### src/rtl/udp_arb_pkg.sv
// rtl/udp_arb_pkg.sv - shared types and constants for the UDP transmit arbiter
package udp_arb_pkg;

    typedef enum logic [1:0] {
        ST_IDLE  = 2'd0,
        ST_START = 2'd1,
        ST_BUSY  = 2'd2,
        ST_GAP   = 2'd3
    } arb_state_e;

    localparam int CH_IMG = 0;
    localparam int CH_STS = 1;

    localparam logic [1:0] GRANT_NONE = 2'b00;
    localparam logic [1:0] GRANT_IMG  = 2'b01;
    localparam logic [1:0] GRANT_STS  = 2'b10;

endpackage

### src/rtl/udp_tx_arbiter_if.sv
// rtl/udp_tx_arbiter_if.sv - source and UDP engine handshake bundle for the arbiter
interface udp_tx_arbiter_if;

    logic        img_tx_start;
    logic [15:0] img_tx_data_num;
    logic [31:0] img_tx_data;
    logic        img_tx_req;
    logic        img_tx_done;

    logic        sts_tx_start;
    logic [15:0] sts_tx_data_num;
    logic [31:0] sts_tx_data;
    logic        sts_tx_req;
    logic        sts_tx_done;

    logic        eth_tx_start;
    logic [15:0] eth_tx_data_num;
    logic [31:0] eth_tx_data;
    logic        eth_tx_req;
    logic        eth_tx_done;

    modport slave (
        input  img_tx_start, img_tx_data_num, img_tx_data,
        output img_tx_req, img_tx_done,
        input  sts_tx_start, sts_tx_data_num, sts_tx_data,
        output sts_tx_req, sts_tx_done,
        output eth_tx_start, eth_tx_data_num, eth_tx_data,
        input  eth_tx_req, eth_tx_done
    );

    modport master (
        output img_tx_start, img_tx_data_num, img_tx_data,
        input  img_tx_req, img_tx_done,
        output sts_tx_start, sts_tx_data_num, sts_tx_data,
        input  sts_tx_req, sts_tx_done,
        input  eth_tx_start, eth_tx_data_num, eth_tx_data,
        output eth_tx_req, eth_tx_done
    );

endinterface

### src/rtl/udp_arb_chan.sv
// rtl/udp_arb_chan.sv - per-channel request latch: pending bit, byte count, sticky overflow
module udp_arb_chan
    import udp_arb_pkg::*;
(
    input  logic        sys_clk,
    input  logic        sys_rst,
    input  logic        start,
    input  logic [15:0] data_num,
    input  logic        clr,
    output logic        pending,
    output logic [15:0] num,
    output logic        ovf
);

    logic        pending_q, pending_d;
    logic [15:0] num_q, num_d;
    logic        ovf_q, ovf_d;

    // A start arriving in the same cycle the arbiter consumes the request is a fresh packet.
    always_comb begin
        pending_d = pending_q;
        num_d     = num_q;
        ovf_d     = ovf_q;
        if (clr) begin
            pending_d = 1'b0;
        end
        if (start) begin
            if (pending_q && !clr) begin
                ovf_d = 1'b1;
            end else begin
                pending_d = 1'b1;
                num_d     = data_num;
            end
        end
    end

    always_ff @(posedge sys_clk) begin
        if (sys_rst) begin
            pending_q <= 1'b0;
            num_q     <= 16'd0;
            ovf_q     <= 1'b0;
        end else begin
            pending_q <= pending_d;
            num_q     <= num_d;
            ovf_q     <= ovf_d;
        end
    end

    assign pending = pending_q;
    assign num     = num_q;
    assign ovf     = ovf_q;

endmodule

### src/rtl/udp_tx_arbiter.sv
// rtl/udp_tx_arbiter.sv - shares one UDP transmit engine between the image and status sources
module udp_tx_arbiter
    import udp_arb_pkg::*;
#(
    parameter logic [15:0] GAP_CYCLES = 16'd12,
    parameter logic [23:0] TIMEOUT    = 24'h0F_FF_FF,
    parameter logic [3:0]  HI_MAX     = 4'd4
) (
    input  logic            sys_clk,
    input  logic            sys_rst,
    udp_tx_arbiter_if.slave bus,
    output logic [1:0]      grant,
    output logic            tx_timeout,
    output logic            img_ovf,
    output logic            sts_ovf
);

    arb_state_e  state_q, state_d;
    logic [1:0]  grant_q, grant_d;
    logic [15:0] eth_num_q, eth_num_d;
    logic        eth_start_q, eth_start_d;
    logic        img_done_q, img_done_d;
    logic        sts_done_q, sts_done_d;
    logic        timeout_q, timeout_d;
    logic [23:0] wdog_q, wdog_d;
    logic [15:0] gap_q, gap_d;
    logic [3:0]  hi_q, hi_d;

    logic        img_pend, sts_pend;
    logic [15:0] img_num, sts_num;
    logic        img_clr, sts_clr;
    logic        busy;

    udp_arb_chan u_img (
        .sys_clk  (sys_clk),
        .sys_rst  (sys_rst),
        .start    (bus.img_tx_start),
        .data_num (bus.img_tx_data_num),
        .clr      (img_clr),
        .pending  (img_pend),
        .num      (img_num),
        .ovf      (img_ovf)
    );

    udp_arb_chan u_sts (
        .sys_clk  (sys_clk),
        .sys_rst  (sys_rst),
        .start    (bus.sts_tx_start),
        .data_num (bus.sts_tx_data_num),
        .clr      (sts_clr),
        .pending  (sts_pend),
        .num      (sts_num),
        .ovf      (sts_ovf)
    );

    always_comb begin
        state_d     = state_q;
        grant_d     = grant_q;
        eth_num_d   = eth_num_q;
        eth_start_d = 1'b0;
        img_done_d  = 1'b0;
        sts_done_d  = 1'b0;
        timeout_d   = 1'b0;
        wdog_d      = wdog_q;
        gap_d       = gap_q;
        hi_d        = hi_q;
        img_clr     = 1'b0;
        sts_clr     = 1'b0;

        case (state_q)
            ST_IDLE: begin
                if (img_pend || sts_pend) begin
                    // STS wins unless it has already taken HI_MAX grants in a row over a waiting IMG.
                    if (sts_pend && !(hi_q == HI_MAX && img_pend)) begin
                        grant_d = GRANT_STS;
                        if (!img_pend) begin
                            hi_d = 4'd0;
                        end else if (hi_q < HI_MAX) begin
                            hi_d = hi_q + 4'd1;
                        end
                    end else begin
                        grant_d = GRANT_IMG;
                        hi_d    = 4'd0;
                    end
                    state_d = ST_START;
                end
            end

            ST_START: begin
                eth_start_d = 1'b1;
                eth_num_d   = grant_q[CH_STS] ? sts_num : img_num;
                img_clr     = grant_q[CH_IMG];
                sts_clr     = grant_q[CH_STS];
                wdog_d      = 24'd0;
                state_d     = ST_BUSY;
            end

            ST_BUSY: begin
                if (bus.eth_tx_done || wdog_q == TIMEOUT - 24'd1) begin
                    timeout_d  = !bus.eth_tx_done;
                    img_done_d = grant_q[CH_IMG];
                    sts_done_d = grant_q[CH_STS];
                    grant_d    = GRANT_NONE;
                    gap_d      = 16'd0;
                    state_d    = ST_GAP;
                end else begin
                    wdog_d = wdog_q + 24'd1;
                end
            end

            ST_GAP: begin
                if (gap_q == GAP_CYCLES - 16'd1) begin
                    state_d = ST_IDLE;
                end else begin
                    gap_d = gap_q + 16'd1;
                end
            end

            default: state_d = ST_IDLE;
        endcase
    end

    always_ff @(posedge sys_clk) begin
        if (sys_rst) begin
            state_q     <= ST_IDLE;
            grant_q     <= GRANT_NONE;
            eth_num_q   <= 16'd0;
            eth_start_q <= 1'b0;
            img_done_q  <= 1'b0;
            sts_done_q  <= 1'b0;
            timeout_q   <= 1'b0;
            wdog_q      <= 24'd0;
            gap_q       <= 16'd0;
            hi_q        <= 4'd0;
        end else begin
            state_q     <= state_d;
            grant_q     <= grant_d;
            eth_num_q   <= eth_num_d;
            eth_start_q <= eth_start_d;
            img_done_q  <= img_done_d;
            sts_done_q  <= sts_done_d;
            timeout_q   <= timeout_d;
            wdog_q      <= wdog_d;
            gap_q       <= gap_d;
            hi_q        <= hi_d;
        end
    end

    // Payload path stays combinational so the source FIFO latency is all the engine sees.
    assign busy           = (state_q == ST_BUSY);
    assign bus.img_tx_req = busy && grant_q[CH_IMG] && bus.eth_tx_req;
    assign bus.sts_tx_req = busy && grant_q[CH_STS] && bus.eth_tx_req;

    always_comb begin
        bus.eth_tx_data = 32'd0;
        if (busy) begin
            bus.eth_tx_data = grant_q[CH_STS] ? bus.sts_tx_data : bus.img_tx_data;
        end
    end

    assign bus.eth_tx_start    = eth_start_q;
    assign bus.eth_tx_data_num = eth_num_q;
    assign bus.img_tx_done     = img_done_q;
    assign bus.sts_tx_done     = sts_done_q;
    assign grant               = grant_q;
    assign tx_timeout          = timeout_q;

endmodule

### src/flat_wrapper.sv
// flat-port wrapper written by rule: the top's interface ports become plain ports
module udp_tx_arbiter_flat import udp_arb_pkg::*;
#(
    parameter logic [15:0] GAP_CYCLES = 16'd12,
    parameter logic [23:0] TIMEOUT    = 24'h0F_FF_FF,
    parameter logic [3:0]  HI_MAX     = 4'd4
)
  (sys_clk, sys_rst, grant, tx_timeout, img_ovf, sts_ovf, bus_img_tx_start, bus_img_tx_data_num, bus_img_tx_data, bus_img_tx_req, bus_img_tx_done, bus_sts_tx_start, bus_sts_tx_data_num, bus_sts_tx_data, bus_sts_tx_req, bus_sts_tx_done, bus_eth_tx_start, bus_eth_tx_data_num, bus_eth_tx_data, bus_eth_tx_req, bus_eth_tx_done);
  udp_tx_arbiter_if bus_i ();
  input  logic sys_clk;
  input  logic sys_rst;
  output logic [1:0] grant;
  output logic tx_timeout;
  output logic img_ovf;
  output logic sts_ovf;
  input wire logic [$bits(bus_i.img_tx_start)-1:0] bus_img_tx_start;
  input wire logic [$bits(bus_i.img_tx_data_num)-1:0] bus_img_tx_data_num;
  input wire logic [$bits(bus_i.img_tx_data)-1:0] bus_img_tx_data;
  output wire logic [$bits(bus_i.img_tx_req)-1:0] bus_img_tx_req;
  output wire logic [$bits(bus_i.img_tx_done)-1:0] bus_img_tx_done;
  input wire logic [$bits(bus_i.sts_tx_start)-1:0] bus_sts_tx_start;
  input wire logic [$bits(bus_i.sts_tx_data_num)-1:0] bus_sts_tx_data_num;
  input wire logic [$bits(bus_i.sts_tx_data)-1:0] bus_sts_tx_data;
  output wire logic [$bits(bus_i.sts_tx_req)-1:0] bus_sts_tx_req;
  output wire logic [$bits(bus_i.sts_tx_done)-1:0] bus_sts_tx_done;
  output wire logic [$bits(bus_i.eth_tx_start)-1:0] bus_eth_tx_start;
  output wire logic [$bits(bus_i.eth_tx_data_num)-1:0] bus_eth_tx_data_num;
  output wire logic [$bits(bus_i.eth_tx_data)-1:0] bus_eth_tx_data;
  input wire logic [$bits(bus_i.eth_tx_req)-1:0] bus_eth_tx_req;
  input wire logic [$bits(bus_i.eth_tx_done)-1:0] bus_eth_tx_done;
  assign bus_i.img_tx_start = bus_img_tx_start;
  assign bus_i.img_tx_data_num = bus_img_tx_data_num;
  assign bus_i.img_tx_data = bus_img_tx_data;
  assign bus_img_tx_req = bus_i.img_tx_req;
  assign bus_img_tx_done = bus_i.img_tx_done;
  assign bus_i.sts_tx_start = bus_sts_tx_start;
  assign bus_i.sts_tx_data_num = bus_sts_tx_data_num;
  assign bus_i.sts_tx_data = bus_sts_tx_data;
  assign bus_sts_tx_req = bus_i.sts_tx_req;
  assign bus_sts_tx_done = bus_i.sts_tx_done;
  assign bus_eth_tx_start = bus_i.eth_tx_start;
  assign bus_eth_tx_data_num = bus_i.eth_tx_data_num;
  assign bus_eth_tx_data = bus_i.eth_tx_data;
  assign bus_i.eth_tx_req = bus_eth_tx_req;
  assign bus_i.eth_tx_done = bus_eth_tx_done;
  udp_tx_arbiter #(.GAP_CYCLES(GAP_CYCLES), .TIMEOUT(TIMEOUT), .HI_MAX(HI_MAX)) u_core (.sys_clk(sys_clk), .sys_rst(sys_rst), .bus(bus_i), .grant(grant), .tx_timeout(tx_timeout), .img_ovf(img_ovf), .sts_ovf(sts_ovf));
endmodule
### config.mk
export PLATFORM = ihp-sg13g2
export DESIGN_NAME = udp_tx_arbiter_flat
export DESIGN_NICKNAME = d
export VERILOG_FILES = /design/src/rtl/udp_arb_pkg.sv /design/src/rtl/udp_tx_arbiter_if.sv /design/src/rtl/udp_arb_chan.sv /design/src/rtl/udp_tx_arbiter.sv /design/src/flat_wrapper.sv
export SDC_FILE = /design/constraint.sdc
export NUM_CORES = 1
export LEC_CHECK = 0
export BUFFER_PORTS_ARGS = -buffer_cell sg13g2_buf_2
export CORE_MARGIN = 20
export CORE_UTILIZATION = 52
export CTS_CLUSTER_DIAMETER = 150
export DETAILED_ROUTE_END_ITERATION = 12
export GPL_TIMING_DRIVEN = 1
export PLACE_DENSITY = 0.89
export SYNTH_ARGS = -nofsm -noshare
export SYNTH_HDL_FRONTEND = slang
export SYNTH_HIERARCHICAL = 1
export SYNTH_SLANG_ARGS = --single-unit
### constraint.sdc
create_clock -name sys_clk -period 2.95 [get_ports sys_clk]
set_clock_uncertainty 0.05 [all_clocks]
set_input_delay 0.4425 -clock sys_clk [delete_from_list [all_inputs] [get_ports sys_clk]]
set_output_delay 0.4425 -clock sys_clk [all_outputs]
set_load 0.05 [all_outputs]
Word-level counts from Yosys, hierarchy flattened --
Index checks and enable logic that the tools add are counted.
Word-level totals: register bits 104, input port bits 102, output and inout bits 58
Operators by class: $add $sub $neg 3, order comparisons 1, eq/ne operators 12, mux-type cells 28, bitwise logic cells 4, reduce and logical (&&, ||, !) cells 28
Operator list (count):
- 2-to-1 mux 32 bit | 2
- 2-to-1 mux 16 bit | 3
- case mux 24 bit (2 select lines) | 1
- case mux 16 bit (2 select lines) | 1
- adder 24 x 1 -> 24 bit (second input constant) | 1
- equality test 24 x 20 -> 1 bit (second input constant) | 1
- 2-to-1 mux 24 bit | 1
- adder 16 x 1 -> 16 bit (second input constant) | 1
- equality test 16 x 4 -> 1 bit (second input constant) | 1
- 2-to-1 mux 2 bit | 6
- 2-to-1 mux 4 bit | 3
- AND reduction 3 bit | 4
- AND reduction 2 bit | 5
- 2-to-1 mux 1 bit | 9
- logical AND 1 bit | 8
- case mux 2 bit (4 select lines) | 1
- != test 2 bit (second input constant) | 3
- nonzero test 2 bit | 3
- adder 4 x 1 -> 4 bit (second input constant) | 1
- equality test 2 bit (second input constant) | 2
- equality test 4 x 3 -> 1 bit (second input constant) | 1
- logical NOT 1 bit | 4
- less-than comparator 4 x 3 -> 1 bit (second input constant) | 1
- != test 2 x 1 -> 1 bit (second input constant) | 2
- 7 further kinds | 11

Depth between registers and ports, before layout --
Gate-level depths: netlist of run 1.
depth in word-level cells 7, gate-level depth with buffers 10, mapped depth without buffers 6

Cells and area by module --
Netlist of run 1, hierarchy kept.
Modules (own cells, without submodules):
- udp_tx_arbiter | times used 1, cells an instance 506, area each 7633.2 sq um, seq. area each 3331.2 sq um
- udp_arb_chan | times used 2, cells an instance 82, area each 1571.3 sq um, seq. area each 881.8 sq um

Worst setup path before layout of run 1 --
Ideal clock, no wire load.
path type register to output, start register u_core.grant_q[1], in the netlist u_core/grant[1], end output port bus_eth_tx_data[10], arrival time 1.196 ns, setup slack 1.262 ns, stages on the path, launching flop included 6, cells stage by stage dfrbpq_1 -> buf_1 -> buf_1 -> buf_1 -> nand2_1 -> a21oi_1
Between the ends: word-level cells in the longest chain between the ends 2
RTL lines:
- from (decl) | RTL line udp_tx_arbiter.sv:19 | logic [1:0] grant_q, grant_d;
- from (signal assigned) | RTL line udp_tx_arbiter.sv:137 | grant_q <= grant_d;
- 2-to-1 mux 32 bit | RTL line udp_tx_arbiter.sv:157 | bus.eth_tx_data = grant_q[CH_STS] ? bus.sts_tx_data : bus.img_tx_data;
- 2-to-1 mux 32 bit | RTL line udp_tx_arbiter.sv:156 | if (busy) begin
- to (decl) | RTL line flat_wrapper.sv:28 | output wire logic [$bits(bus_i.eth_tx_data)-1:0] bus_eth_tx_data;
Every way passes these cells.

Worst setup path after layout of run 1 --
start register u_core.grant_q[1], in the netlist u_core/grant[1], end output port bus_eth_tx_data[21]
The elaborated chain is that of the path after synthesis.

==> flow_results.xml, run 1 <==
<?xml version="1.0" encoding="UTF-8"?>
<metrics>
  <group name="cells_and_area">
    <metric name="stdcell_count" unit="">958</metric>
    <metric name="layout-area-overhead-vs-synth" unit="%">23.9</metric>
    <metric name="antenna_cells_inserted" unit="">0</metric>
    <metric name="layout_common_cells" unit="">159 x sg13g2_buf_2, 104 x sg13g2_dfrbpq_1, 104 x sg13g2_tiehi, 86 x sg13g2_a21oi_1, 66 x sg13g2_nor2_1</metric>
    <metric name="layout_commonest_cell" unit="">sg13g2_buf_2</metric>
    <metric name="final_layout_size_suffix_gt1_frac" unit="">0.198</metric>
    <metric name="finish.net_count" unit="">1054</metric>
  </group>
  <group name="die">
    <metric name="die_w" unit="um">184</metric>
    <metric name="floorplan.rows" unit="">37</metric>
    <metric name="num_tap_cells" unit="">0</metric>
    <metric name="io-pin-count" unit="">160</metric>
    <metric name="die_height" unit="um">184</metric>
    <metric name="design.core.area" unit="um2">20100</metric>
    <metric name="floorplan.initialDensity" unit="">0.537</metric>
    <metric name="die_area" unit="um2">33800</metric>
  </group>
  <group name="synth">
    <metric name="number_of_standard_cells_after_synthesis" unit="">670</metric>
    <metric name="count_of_cell_types_in_the_netlist" unit="">33</metric>
    <metric name="sequential_to_total_area_share_from_yosys_stat" unit="">0.473</metric>
    <metric name="synth_area_leader" unit="">sg13g2_dfrbpq_1</metric>
    <metric name="yosysWarningCount" unit="">6</metric>
    <metric name="synth_area_leaders" unit="">sg13g2_dfrbpq_1 47%, sg13g2_a21oi_1 7.2%, sg13g2_o21ai_1 4.5%</metric>
    <metric name="yosys_register_bits" unit="">104</metric>
    <metric name="syn-mean-instance-area" unit="um2">16.1</metric>
    <metric name="area_share_of_the_largest_cell_type_after_synthesis" unit="">0.473</metric>
    <metric name="synthesis.area" unit="um2">10800</metric>
  </group>
  <group name="sta">
    <metric name="fanout_violations" unit="">1</metric>
    <metric name="max_slew.worst_pin.slew" unit="ns">0.412</metric>
    <metric name="setup_violations" unit="">0</metric>
    <metric name="max_freq" unit="MHz">517</metric>
    <metric name="postLayoutSetupSlackWorst" unit="ns">1.01</metric>
    <metric name="timing.setup.tns" unit="ns">0</metric>
    <metric name="grt_setup_unrepaired" unit="">false</metric>
    <metric name="slew_violations" unit="">0</metric>
    <metric name="shortest_period_the_worst_path_allows" unit="ns">1.94</metric>
    <metric name="finalCritPeriodShare" unit="">0.656</metric>
    <metric name="max-slew-margin-rel" unit="">0.836</metric>
    <metric name="hold_viol_final" unit="">0</metric>
  </group>
  <group name="clock_tree">
    <metric name="cts_repair_resize_count" unit="">0</metric>
    <metric name="htree_num_levels" unit="">4</metric>
    <metric name="tritoncts" unit="">done</metric>
    <metric name="path_clk_slew" unit="ns">0.03</metric>
    <metric name="postCtsHoldBufs" unit="">0</metric>
    <metric name="clkLatencyLatePin" unit="ns">0.30</metric>
    <metric name="clock_sinks" unit="">104</metric>
    <metric name="cts_buffer_depth" unit="">2</metric>
    <metric name="tritoncts_buffers" unit="">17</metric>
    <metric name="clock-root-buffer" unit="">sg13g2_buf_8</metric>
    <metric name="post_cts_setup_bufs" unit="">0</metric>
  </group>
  <group name="routing">
    <metric name="wl_metal4" unit="um">682</metric>
    <metric name="route.metal3.wl" unit="um">10400</metric>
    <metric name="routed_wire_length_per_instance" unit="um">23.6</metric>
    <metric name="total_detailed_routing_wirelength" unit="um">22600</metric>
    <metric name="route.detailed.vias_per_inst" unit="">5.57</metric>
    <metric name="antenna_left" unit="">0</metric>
    <metric name="drt_pass1_iterations" unit="">5</metric>
    <metric name="initialDrtViolationCount" unit="">314</metric>
    <metric name="route.vias.total" unit="">5337</metric>
    <metric name="drc" unit="">0</metric>
    <metric name="route.layer.metal2.wl" unit="um">11500</metric>
  </group>
  <group name="setup_path">
    <metric name="crit_path_start_kind" unit="">flop</metric>
    <metric name="critPathKind" unit="">reg2out</metric>
    <metric name="arrival" unit="ns">1.44</metric>
    <metric name="worstPathRequired" unit="ns">2.46</metric>
    <metric name="worst_setup_path_end_kind" unit="">output port</metric>
    <metric name="crit_path_max_fanout" unit="">8</metric>
  </group>
  <group name="power_and_ir_drop">
    <metric name="powerDensity" unit="nW/um2">277</metric>
    <metric name="switchingPower" unit="uW">733</metric>
    <metric name="netSwitchingFraction" unit="">0.198</metric>
    <metric name="ir_worst_vdd" unit="V">0.00427</metric>
    <metric name="p_int" unit="uW">2960</metric>
    <metric name="clockPowerShare" unit="">0.333</metric>
    <metric name="comb_power_share" unit="">0.121</metric>
    <metric name="leak_pwr" unit="uW">0.502</metric>
    <metric name="seq_power_share" unit="">0.546</metric>
  </group>
  <group name="grt">
    <metric name="grt_overflow_total" unit="">0</metric>
    <metric name="first_global_vias" unit="">5222</metric>
    <metric name="grt_start_max_net_pins" unit="">17</metric>
    <metric name="grt.total_usage" unit="">0.0897</metric>
    <metric name="grt_first_pass_wirelength" unit="um">34800</metric>
    <metric name="antenna_found_initial" unit="">0</metric>
  </group>
  <group name="place">
    <metric name="portBuffers" unit="">159</metric>
    <metric name="gp_congestion" unit="">0.630</metric>
    <metric name="detailed_place_hpwl" unit="um">18200</metric>
    <metric name="dpl.cell_count" unit="">933</metric>
    <metric name="place_ws" unit="ns">1.18</metric>
  </group>
  <group name="hold_path">
    <metric name="hold_class" unit="">reg2reg</metric>
  </group>
  <group name="outcome">
    <metric name="outcome" unit="">complete, but fails checks</metric>
    <metric name="failed_checks" unit="">fanout limit</metric>
  </group>
  <group name="job">
    <metric name="cap_viol_max_count" unit="">0</metric>
  </group>
</metrics>
-- power groups by stage --
stage / combinational (uW) / sequential, uW / clock [uW]
2_1_floorplan: 288 / 2070 / 0
3_3_place_gp: 431 / 2030 / 0
3_5_place_dp: 440 / 2040 / 0
4_1_cts: 444 / 2020 / 1250
5_1_grt: 485 / 2020 / 1300
6_report: 447 / 2020 / 1230
-- metal layers --
layer / part of all wire / track usage / vias up
Metal5: 0.00022 / 0 / -
Metal1: - / - / 2853
Metal3: 0.46 / 0.142 / 137
Metal4: 0.030 / 0 / 4
Metal2: 0.51 / 0.227 / 2343
-- sequential cells by signal (all words and copies together) (netlist names), 2 cells and up --
name                        cells
u_core/hi_q                     4
u_core/gap_q                   16
u_core/state_q                  2
u_core/wdog_q                  24
u_core/grant                    2
u_core/u_img/num               16
u_core/u_sts/num               16
u_core/bus.eth_tx_data_num     16
-- Yosys cell counts --
| cell | n |
|---|---|
| sg13g2_a21oi_1 | 86 |
| sg13g2_a21oi_2 | 8 |
| sg13g2_and2_1 | 16 |
| sg13g2_and3_1 | 6 |
| sg13g2_and4_1 | 4 |
| sg13g2_and4_2 | 1 |
| sg13g2_buf_1 | 27 |
| sg13g2_buf_16 | 4 |
| sg13g2_buf_2 | 8 |
| sg13g2_buf_4 | 3 |
| sg13g2_buf_8 | 14 |
| sg13g2_dfrbpq_1 | 104 |
| sg13g2_inv_1 | 10 |
| sg13g2_inv_4 | 2 |
| sg13g2_mux2_1 | 16 |
| sg13g2_nand2_1 | 50 |
| sg13g2_nand2_2 | 1 |
| sg13g2_nand2b_1 | 41 |
| sg13g2_nand3_1 | 52 |
| sg13g2_nand3b_1 | 5 |
| sg13g2_nand4_1 | 14 |
| sg13g2_nor2_1 | 66 |
| sg13g2_nor2b_1 | 5 |
| sg13g2_nor2b_2 | 2 |
| sg13g2_nor3_1 | 21 |
| sg13g2_nor4_1 | 7 |
| sg13g2_o21ai_1 | 54 |
| sg13g2_or2_1 | 3 |
| sg13g2_or3_1 | 15 |
| sg13g2_or4_1 | 2 |
| sg13g2_tiehi | 3 |
| sg13g2_xnor2_1 | 3 |
| sg13g2_xor2_1 | 17 |
-- cells by family after synthesis --
logic type,Yosys count,share of synthesized area
muxes,16,0.0269
xor gates and xnor gates,20,0.0269
other,3,0.00202
DFF,104,0.473
buffers and inverters,68,0.0835
and+or+nand+nor,311,0.259
AOI/OAI and AO/OA,148,0.129
-- worst paths after layout --
check                                  endpoint                     startpoint  slack (ns)  depth (start not counted)
setup / recovery            bus_eth_tx_data[21]   u_core/grant[1]$_SDFFE_PP0P_        1.01                          6
hold reg to reg   u_core/u_sts/ovf$_SDFFE_PP0P_  u_core/u_sts/ovf$_SDFFE_PP0P_        0.23                          2
hold / removal    u_core/u_sts/ovf$_SDFFE_PP0P_  u_core/u_sts/ovf$_SDFFE_PP0P_        0.23                          2
setup reg to reg  u_core/gap_q[14]$_SDFFE_PP0P_  u_core/wdog_q[9]$_SDFFE_PP0P_        1.14                          8
-- layout make-up --
type,instances,area (um2)
multi-input combinational,495,4760
sequential,104,5090
inverter,12,76.2
clock inverter,8,43.5
tie,104,755
clock buffer,17,749
fill,965,6720
timing repair buffer,218,1870
-- metrics by stage --
stage	area, um2	util	power (uW)	hold WS (ns)
3_5_place_dp	12600	0.626	2480	0.230
4_1_cts	13300	0.665	3710	0.238
6_report	13300	0.665	3690	0.231
3_3_place_gp	12600	0.626	2460	0.222
5_1_grt	13300	0.665	3800	0.237
2_1_floorplan	11500	-	2360	0.228
-- critical path, stage by stage, from the launching register on --
cell and delay (ns):
sg13g2_dfrbpq_1 0.24, sg13g2_buf_1 0.20, sg13g2_buf_1 0.19, sg13g2_buf_1 0.18, sg13g2_nand2b_1 0.11, sg13g2_a21oi_1 0.06, sg13g2_buf_2 0.15
(Power assumes the default switching activity.)
==> run 2: changes to the inputs <==
==> constraint.sdc (replaced) <==
create_clock -name sys_clk -period 1.9 [get_ports sys_clk]
set_clock_uncertainty 0.05 [all_clocks]
set_input_delay 0.285 -clock sys_clk [delete_from_list [all_inputs] [get_ports sys_clk]]
set_output_delay 0.285 -clock sys_clk [all_outputs]
set_load 0.05 [all_outputs]
==> run 2 against run 1 <==
  * The run still ends with fanout limit unresolved
  * Wire length fell by 0.99%
  * Hold slack lost 0.13 ns
  * Critical path depth did not move
  * Highest routed layer is now Metal4
==> flow_results.xml, run 2 (synthesized netlist as in run 1, its figures left out) <==
<?xml version="1.0" encoding="UTF-8"?>
<metrics>
  <group name="setup_path">
    <metric name="critical_path.most_common_cell" unit="">sg13g2_buf_1</metric>
    <metric name="r2r.worst_path.cells" unit="">7</metric>
    <metric name="cp_top_family" unit="">buffers and inverters</metric>
    <metric name="rrSetupSlack" unit="ns">0.17</metric>
    <metric name="critPathKind" unit="">reg2out</metric>
    <metric name="count_of_buffering_cells_on_the_critical_path_with_inverters_included" unit="">4</metric>
    <metric name="timing.rr.end" unit="">u_core/gap_q[4]$_SDFFE_PP0P_</metric>
    <metric name="worst_r2r_startpoint" unit="">u_core/wdog_q[10]$_SDFFE_PP0P_</metric>
    <metric name="worst_path_max_delay_cell" unit="">sg13g2_dfrbpq_1</metric>
    <metric name="cp_slowest_stage_delay" unit="ns">0.22</metric>
    <metric name="worst_setup_path_end_kind" unit="">output port</metric>
    <metric name="worstPathRequired" unit="ns">1.56</metric>
    <metric name="crit_path_start_kind" unit="">flop</metric>
    <metric name="arrival" unit="ns">1.41</metric>
    <metric name="worstPathCellList" unit="">nand2b_2 -&gt; buf_1 -&gt; buf_1 -&gt; buf_1 -&gt; a21oi_1 -&gt; buf_2</metric>
    <metric name="crit_path_max_fanout" unit="">8</metric>
  </group>
  <group name="cells_and_area">
    <metric name="largest_reg_flops" unit="">24</metric>
    <metric name="n_fill_cell" unit="">968</metric>
    <metric name="antenna_cells_inserted" unit="">0</metric>
    <metric name="final_layout_size_suffix_gt1_frac" unit="">0.200</metric>
    <metric name="largest_register" unit="">u_core/wdog_q</metric>
    <metric name="post-route-util" unit="">0.666</metric>
    <metric name="layout-area-overhead-vs-synth" unit="%">24.0</metric>
    <metric name="layout_commonest_cell" unit="">sg13g2_buf_2</metric>
    <metric name="layout_common_cells" unit="">160 x sg13g2_buf_2, 104 x sg13g2_dfrbpq_1, 104 x sg13g2_tiehi, 86 x sg13g2_a21oi_1, 66 x sg13g2_nor2_1</metric>
    <metric name="finish.net_count" unit="">1055</metric>
  </group>
  <group name="power_and_ir_drop">
    <metric name="p_int" unit="uW">4600</metric>
    <metric name="netSwitchingFraction" unit="">0.198</metric>
    <metric name="seq_power_share" unit="">0.546</metric>
    <metric name="clockPowerShare" unit="">0.332</metric>
    <metric name="switchingPower" unit="uW">1130</metric>
    <metric name="comb_power_share" unit="">0.121</metric>
    <metric name="powerDensity" unit="nW/um2">429</metric>
    <metric name="leak_pwr" unit="uW">0.502</metric>
    <metric name="ir_worst_vdd" unit="V">0.00682</metric>
  </group>
  <group name="hold_path">
    <metric name="holdPathEnd" unit="">u_core/tx_timeout$_SDFF_PP0_</metric>
    <metric name="min_path_cells" unit="">2</metric>
    <metric name="hp-start" unit="">bus_eth_tx_done</metric>
    <metric name="hold_class" unit="">in2reg</metric>
  </group>
  <group name="sta">
    <metric name="timing.setup.tns" unit="ns">0</metric>
    <metric name="worst_hold_slack" unit="ns">0.0974</metric>
    <metric name="max_slew.worst_pin.slew" unit="ns">0.348</metric>
    <metric name="fanout_violations" unit="">1</metric>
    <metric name="shortest_period_the_worst_path_allows" unit="ns">1.74</metric>
    <metric name="hold_viol_final" unit="">0</metric>
    <metric name="finalCritPeriodShare" unit="">0.918</metric>
    <metric name="postLayoutSetupSlackWorst" unit="ns">0.157</metric>
    <metric name="setup_violations" unit="">0</metric>
    <metric name="max_freq" unit="MHz">574</metric>
    <metric name="slew_violations" unit="">0</metric>
    <metric name="grt_setup_unrepaired" unit="">false</metric>
    <metric name="max-slew-margin-rel" unit="">0.861</metric>
  </group>
  <group name="routing">
    <metric name="route.layer.metal2.wl" unit="um">11600</metric>
    <metric name="drt_pass1_iterations" unit="">4</metric>
    <metric name="initialDrtViolationCount" unit="">287</metric>
    <metric name="total_detailed_routing_wirelength" unit="um">22400</metric>
    <metric name="route.detailed.vias_per_inst" unit="">5.56</metric>
    <metric name="wl_metal4" unit="um">491</metric>
    <metric name="routed_wire_length_per_instance" unit="um">23.4</metric>
    <metric name="antenna_left" unit="">0</metric>
    <metric name="route.vias.total" unit="">5328</metric>
    <metric name="drc" unit="">0</metric>
    <metric name="route.metal3.wl" unit="um">10400</metric>
  </group>
  <group name="die">
    <metric name="design.core.area" unit="um2">20100</metric>
    <metric name="die_height" unit="um">184</metric>
    <metric name="die_area" unit="um2">33800</metric>
    <metric name="floorplan.rows" unit="">37</metric>
    <metric name="die_w" unit="um">184</metric>
    <metric name="io-pin-count" unit="">160</metric>
    <metric name="num_tap_cells" unit="">0</metric>
    <metric name="floorplan.initialDensity" unit="">0.537</metric>
  </group>
  <group name="grt">
    <metric name="grt_overflow_total" unit="">0</metric>
    <metric name="grt_first_pass_wirelength" unit="um">34800</metric>
    <metric name="grt_start_max_net_pins" unit="">17</metric>
    <metric name="antenna_found_initial" unit="">0</metric>
    <metric name="grt.total_usage" unit="">0.0892</metric>
    <metric name="first_global_vias" unit="">5367</metric>
  </group>
  <group name="clock_tree">
    <metric name="htree_num_levels" unit="">4</metric>
    <metric name="clock-root-buffer" unit="">sg13g2_buf_8</metric>
    <metric name="path_clk_slew" unit="ns">0.03</metric>
    <metric name="postCtsHoldBufs" unit="">0</metric>
    <metric name="tritoncts" unit="">done</metric>
    <metric name="clkLatencyLatePin" unit="ns">0.30</metric>
    <metric name="cts_buffer_depth" unit="">2</metric>
    <metric name="tritoncts_buffers" unit="">17</metric>
    <metric name="clock_sinks" unit="">104</metric>
  </group>
  <group name="job">
    <metric name="cap_viol_max_count" unit="">0</metric>
  </group>
  <group name="place">
    <metric name="place_ws" unit="ns">0.218</metric>
    <metric name="portBuffers" unit="">159</metric>
    <metric name="gp_congestion" unit="">0.612</metric>
    <metric name="detailed_place_hpwl" unit="um">17500</metric>
  </group>
  <group name="outcome">
    <metric name="outcome" unit="">complete, but fails checks</metric>
    <metric name="failed_checks" unit="">fanout limit</metric>
  </group>
</metrics>
## run 2: how the worst max path moves through the flow
stage	startpoint	endpoint	slack, ns	depth (start not counted)
global route	u_core/state_q[0]$_SDFFE_PP0P_	bus_eth_tx_data[4]	0.03	6
detailed placement	u_core/wdog_q[9]$_SDFFE_PP0P_	u_core/gap_q[7]$_SDFFE_PP0P_	0.22	7
floorplan	u_core/grant[1]$_SDFFE_PP0P_	bus_eth_tx_data[10]	0.37	5
CTS	u_core/state_q[0]$_SDFFE_PP0P_	bus_eth_tx_data[4]	0.10	6
global placement	u_core/wdog_q[10]$_SDFFE_PP0P_	u_core/gap_q[7]$_SDFFE_PP0P_	0.28	7
finish	u_core/state_q[0]$_SDFFE_PP0P_	bus_eth_tx_data[20]	0.16	6
## run 2: power groups by stage
stage	logic [uW]	registers [uW]	clock network, uW
final	695	3130	1910
after global routing	754	3140	2010
after CTS	689	3130	1930
after detailed placement	683	3160	0
after global placement	673	3160	0
after floorplan	447	3220	0
## run 2: final cells by class
cell class | instances | area [um2] | share of cell area
clock buffer | 17 | 749 | 0.0561
clock inverter | 8 | 43.5 | 0.00326
inverter | 12 | 76.2 | 0.00570
multi-input combinational | 495 | 4760 | 0.357
sequential | 104 | 5090 | 0.381
tie | 104 | 755 | 0.0565
timing repair buffer | 219 | 1880 | 0.141
## run 2: stage by stage
step                      power (uW)  area [um2]  std cells
final                           5730       13400        959
after global routing            5910       13400        959
after CTS                       5750       13400        959
after detailed placement        3840       12600        934
after global placement          3830       12600        934
after floorplan                 3670       11500        771
## run 2: per-layer routing
layer / global-route usage / vias to the layer above / part of all wire
Metal1: - / 2852 / -
Metal2: 0.226 / 2372 / 0.52
Metal3: 0.141 / 104 / 0.46
Metal4: 0.000134 / 0 / 0.022
Metal5: 0 / - / 0
## run 2: timing repair
action / CTS / global route
hold endpoints to repair: 0 / 0
setup buffers: 0 / 0
resized for setup: 0 / 1
setup endpoints to repair: 0 / 1
## run 2: worst register-to-register path: cells and delay by family, from the launching register on
family                 cells  stage delay (ns)
buffers and inverters      1             0.17
flip-flops                 1             0.21
AND/OR/NAND/NOR            5             1.09
AO/OA/AOI/OAI              1             0.08
==> run 3: changes to the inputs <==
--- a/config.mk
+++ b/config.mk
@@ -8,11 +8,11 @@
 export BUFFER_PORTS_ARGS = -buffer_cell sg13g2_buf_2
 export CORE_MARGIN = 20
 export CORE_UTILIZATION = 52
+export CTS_BUF_LIST = sg13g2_buf_8
 export CTS_CLUSTER_DIAMETER = 150
 export DETAILED_ROUTE_END_ITERATION = 12
 export GPL_TIMING_DRIVEN = 1
 export PLACE_DENSITY = 0.89
 export SYNTH_ARGS = -nofsm -noshare
 export SYNTH_HDL_FRONTEND = slang
-export SYNTH_HIERARCHICAL = 1
 export SYNTH_SLANG_ARGS = --single-unit
==> run 3 against run 2 <==
  * The flow still finishes with violations (fanout limit)
  * Sequential cell count stayed put
  * Hold slack better by 0.074 ns
  * Power is 13% lower
  * First-iteration DRC count is 11% higher
  * Final cell count is 2.1% higher
  * Utilization is 1.3 points higher
  * Sequential power hardly changed
  * Largest power group unchanged
  * Clock-buffer cell count stayed put
==> flow_results.xml, run 3 <==
<?xml version="1.0" encoding="UTF-8"?>
<metrics>
  <group name="die">
    <metric name="floorplan.initialDensity" unit="">0.539</metric>
    <metric name="floorplan.rows" unit="">36</metric>
    <metric name="design.core.area" unit="um2">19100</metric>
    <metric name="die_w" unit="um">181</metric>
    <metric name="num_tap_cells" unit="">0</metric>
    <metric name="die_height" unit="um">181</metric>
    <metric name="die_area" unit="um2">32600</metric>
    <metric name="io-pin-count" unit="">160</metric>
  </group>
  <group name="synth">
    <metric name="syn-mean-instance-area" unit="um2">15.1</metric>
    <metric name="number_of_standard_cells_after_synthesis" unit="">682</metric>
    <metric name="count_of_cell_types_in_the_netlist" unit="">34</metric>
    <metric name="yosysMostFrequentCell" unit="">sg13g2_nand2_1</metric>
    <metric name="area_share_of_the_largest_cell_type_after_synthesis" unit="">0.495</metric>
    <metric name="synth_area_leader" unit="">sg13g2_dfrbpq_1</metric>
    <metric name="synth_area_leaders" unit="">sg13g2_dfrbpq_1 50%, sg13g2_nand2_1 11%, sg13g2_a21oi_1 8.8%</metric>
    <metric name="yosysWarningCount" unit="">1</metric>
    <metric name="synth_top_cells_by_count" unit="">157 x sg13g2_nand2_1, 104 x sg13g2_dfrbpq_1, 100 x sg13g2_a21oi_1</metric>
    <metric name="yosys_most_used_dff" unit="">sg13g2_dfrbpq_1</metric>
    <metric name="yosys_register_bits" unit="">104</metric>
    <metric name="sequential_to_total_area_share_from_yosys_stat" unit="">0.495</metric>
    <metric name="synthesis.area" unit="um2">10300</metric>
  </group>
  <group name="power_and_ir_drop">
    <metric name="netSwitchingFraction" unit="">0.206</metric>
    <metric name="leak_pwr" unit="uW">0.451</metric>
    <metric name="clockPowerShare" unit="">0.239</metric>
    <metric name="ir_worst_vdd" unit="V">0.00567</metric>
    <metric name="p_int" unit="uW">3980</metric>
    <metric name="seq_power_share" unit="">0.622</metric>
    <metric name="switchingPower" unit="uW">1030</metric>
    <metric name="comb_power_share" unit="">0.139</metric>
    <metric name="powerDensity" unit="nW/um2">387</metric>
  </group>
  <group name="clock_tree">
    <metric name="clock_sinks" unit="">104</metric>
    <metric name="postCtsHoldBufs" unit="">0</metric>
    <metric name="tritoncts" unit="">done</metric>
    <metric name="cts_buffer_depth" unit="">2</metric>
    <metric name="post_cts_setup_bufs" unit="">0</metric>
    <metric name="tritoncts_buffers" unit="">17</metric>
    <metric name="cts_repair_resize_count" unit="">0</metric>
    <metric name="htree_num_levels" unit="">4</metric>
    <metric name="clkLatencyLatePin" unit="ns">0.23</metric>
    <metric name="path_clk_slew" unit="ns">0.03</metric>
    <metric name="clock-root-buffer" unit="">sg13g2_buf_8</metric>
  </group>
  <group name="place">
    <metric name="place_ws" unit="ns">0.260</metric>
    <metric name="gp_congestion" unit="">0.636</metric>
    <metric name="portBuffers" unit="">159</metric>
    <metric name="detailed_place_hpwl" unit="um">18300</metric>
    <metric name="dpl_cell_area" unit="um2">12500</metric>
  </group>
  <group name="setup_path">
    <metric name="rrSetupSlack" unit="ns">0.23</metric>
    <metric name="r2r.worst_path.cells" unit="">7</metric>
    <metric name="worstPathRequired" unit="ns">1.56</metric>
    <metric name="critPathKind" unit="">reg2out</metric>
    <metric name="worst_r2r_startpoint" unit="">u_core.wdog_q[13]$_SDFFE_PP0P_</metric>
    <metric name="arrival" unit="ns">1.41</metric>
    <metric name="worst_setup_path_end_kind" unit="">output port</metric>
    <metric name="crit_path_start_kind" unit="">flop</metric>
    <metric name="timing.rr.end" unit="">u_core.gap_q[8]$_SDFFE_PP0P_</metric>
    <metric name="crit_path_max_fanout" unit="">8</metric>
  </group>
  <group name="cells_and_area">
    <metric name="post-route-cell-area" unit="um2">12900</metric>
    <metric name="multi_input_comb_area" unit="um2">4700</metric>
    <metric name="finish.net_count" unit="">1075</metric>
    <metric name="layout_commonest_cell" unit="">sg13g2_buf_2</metric>
    <metric name="ff_latch_area" unit="um2">5090</metric>
    <metric name="n_fill_cell" unit="">922</metric>
    <metric name="largest_reg_flops" unit="">24</metric>
    <metric name="antenna_cells_inserted" unit="">0</metric>
    <metric name="layout_common_cells" unit="">160 x sg13g2_buf_2, 157 x sg13g2_nand2_1, 104 x sg13g2_dfrbpq_1, 104 x sg13g2_tiehi, 100 x sg13g2_a21oi_1</metric>
    <metric name="layout-area-overhead-vs-synth" unit="%">25.8</metric>
    <metric name="largest_register" unit="">u_core.wdog_q</metric>
    <metric name="final_layout_size_suffix_gt1_frac" unit="">0.189</metric>
  </group>
  <group name="sta">
    <metric name="postLayoutSetupSlackWorst" unit="ns">0.156</metric>
    <metric name="worst_hold_slack" unit="ns">0.171</metric>
    <metric name="max_freq" unit="MHz">574</metric>
    <metric name="timing.setup.tns" unit="ns">0</metric>
    <metric name="grt_setup_unrepaired" unit="">false</metric>
    <metric name="shortest_period_the_worst_path_allows" unit="ns">1.74</metric>
    <metric name="finalCritPeriodShare" unit="">0.918</metric>
    <metric name="slew_violations" unit="">0</metric>
    <metric name="max_slew.worst_pin.slew" unit="ns">0.305</metric>
    <metric name="max-slew-margin-rel" unit="">0.878</metric>
    <metric name="fanout_violations" unit="">1</metric>
    <metric name="setup_violations" unit="">0</metric>
    <metric name="hold_viol_final" unit="">0</metric>
  </group>
  <group name="hold_path">
    <metric name="holdPathEnd" unit="">u_core.u_img.num[15]$_SDFFE_PP0P_</metric>
    <metric name="min_path_cells" unit="">3</metric>
    <metric name="hold_class" unit="">in2reg</metric>
    <metric name="hp-start" unit="">bus_img_tx_data_num[15]</metric>
  </group>
  <group name="routing">
    <metric name="routed_wire_length_per_instance" unit="um">22.9</metric>
    <metric name="antenna_left" unit="">0</metric>
    <metric name="initialDrtViolationCount" unit="">319</metric>
    <metric name="route.vias.total" unit="">5356</metric>
    <metric name="drt_pass1_iterations" unit="">4</metric>
    <metric name="total_detailed_routing_wirelength" unit="um">22400</metric>
    <metric name="route.detailed.vias_per_inst" unit="">5.47</metric>
    <metric name="drc" unit="">0</metric>
  </group>
  <group name="grt">
    <metric name="grt_start_max_net_pins" unit="">17</metric>
    <metric name="grt_overflow_total" unit="">0</metric>
    <metric name="grt.total_usage" unit="">0.0907</metric>
    <metric name="grt_first_pass_wirelength" unit="um">34100</metric>
    <metric name="first_global_vias" unit="">5132</metric>
    <metric name="antenna_found_initial" unit="">0</metric>
  </group>
  <group name="job">
    <metric name="cap_viol_max_count" unit="">0</metric>
  </group>
  <group name="outcome">
    <metric name="outcome" unit="">complete, but fails checks</metric>
    <metric name="failed_checks" unit="">fanout limit</metric>
  </group>
</metrics>
## run 3: cell count changes in the layout (fill, tap and decap cells not counted), sizes merged, moves of 13 or more
cell and change:
nand2 +106, nand2b -30, nand3 -32, nor2 +15, o21ai -42, or3 -13, xnor2 +13
## run 3: layout make-up
class                      count  share of cell area
multi-input combinational    512               0.363
sequential                   104               0.394
tie                          104              0.0583
clock inverter                 8             0.00336
timing repair buffer         215               0.143
clock buffer                  17              0.0310
inverter                      19             0.00799
## run 3: how the worst max path moves through the flow
stage                                         end                            from
floorplan                     bus_eth_tx_data[10]    u_core.grant[1]$_SDFFE_PP0P_
global placement    u_core.gap_q[12]$_SDFFE_PP0P_  u_core.wdog_q[13]$_SDFFE_PP0P_
detailed placement   u_core.gap_q[8]$_SDFFE_PP0P_  u_core.wdog_q[11]$_SDFFE_PP0P_
CTS                           bus_eth_tx_data[31]  u_core.state_q[1]$_SDFFE_PP0P_
global route                   bus_eth_tx_data[1]  u_core.state_q[1]$_SDFFE_PP0P_
finish                        bus_eth_tx_data[31]  u_core.state_q[1]$_SDFFE_PP0P_
## run 3: logic make-up after synthesis
| group | share of synthesized area |
|---|---|
| multiplexers | 0.0317 |
| AO/OA/AOI/OAI | 0.108 |
| other | 0.000705 |
| buffers and inverters | 0.0476 |
| flip-flops | 0.495 |
| AND/OR/NAND/NOR | 0.282 |
| XOR/XNOR | 0.0353 |
## run 3: metal layers
layer	wire length [um]	vias to the layer above	part of all wire	GRT usage
Metal5	0	-	0	0
Metal4	732	0	0.033	0
Metal3	10500	135	0.47	0.149
Metal2	11200	2366	0.50	0.222
Metal1	-	2855	-	-
## run 3: worst max-delay path: stages, from the launching register on
cell	delay, ns
sg13g2_dfrbpq_1	0.20
sg13g2_nand2b_1	0.20
sg13g2_buf_1	0.17
sg13g2_buf_1	0.16
sg13g2_buf_1	0.17
sg13g2_a21oi_1	0.10
sg13g2_buf_2	0.17
## run 3: power by group through the flow
stage          Sequential (uW)  Clock [uW]  Combinational, uW
2_1_floorplan             3220           0                371
6_report                  3120        1200                697
3_5_place_dp              3150           0                689
5_1_grt                   3130        1290                754
3_3_place_gp              3150           0                680
4_1_cts                   3120        1210                691
## run 3: per-stage QoR
step | total power [uW] | utilization | instances
detailed placement | 3840 | 0.655 | 954
CTS | 5030 | 0.679 | 979
finish | 5010 | 0.679 | 979
global route | 5170 | 0.679 | 979
floorplan | 3590 | - | 785
global placement | 3830 | 0.655 | 954
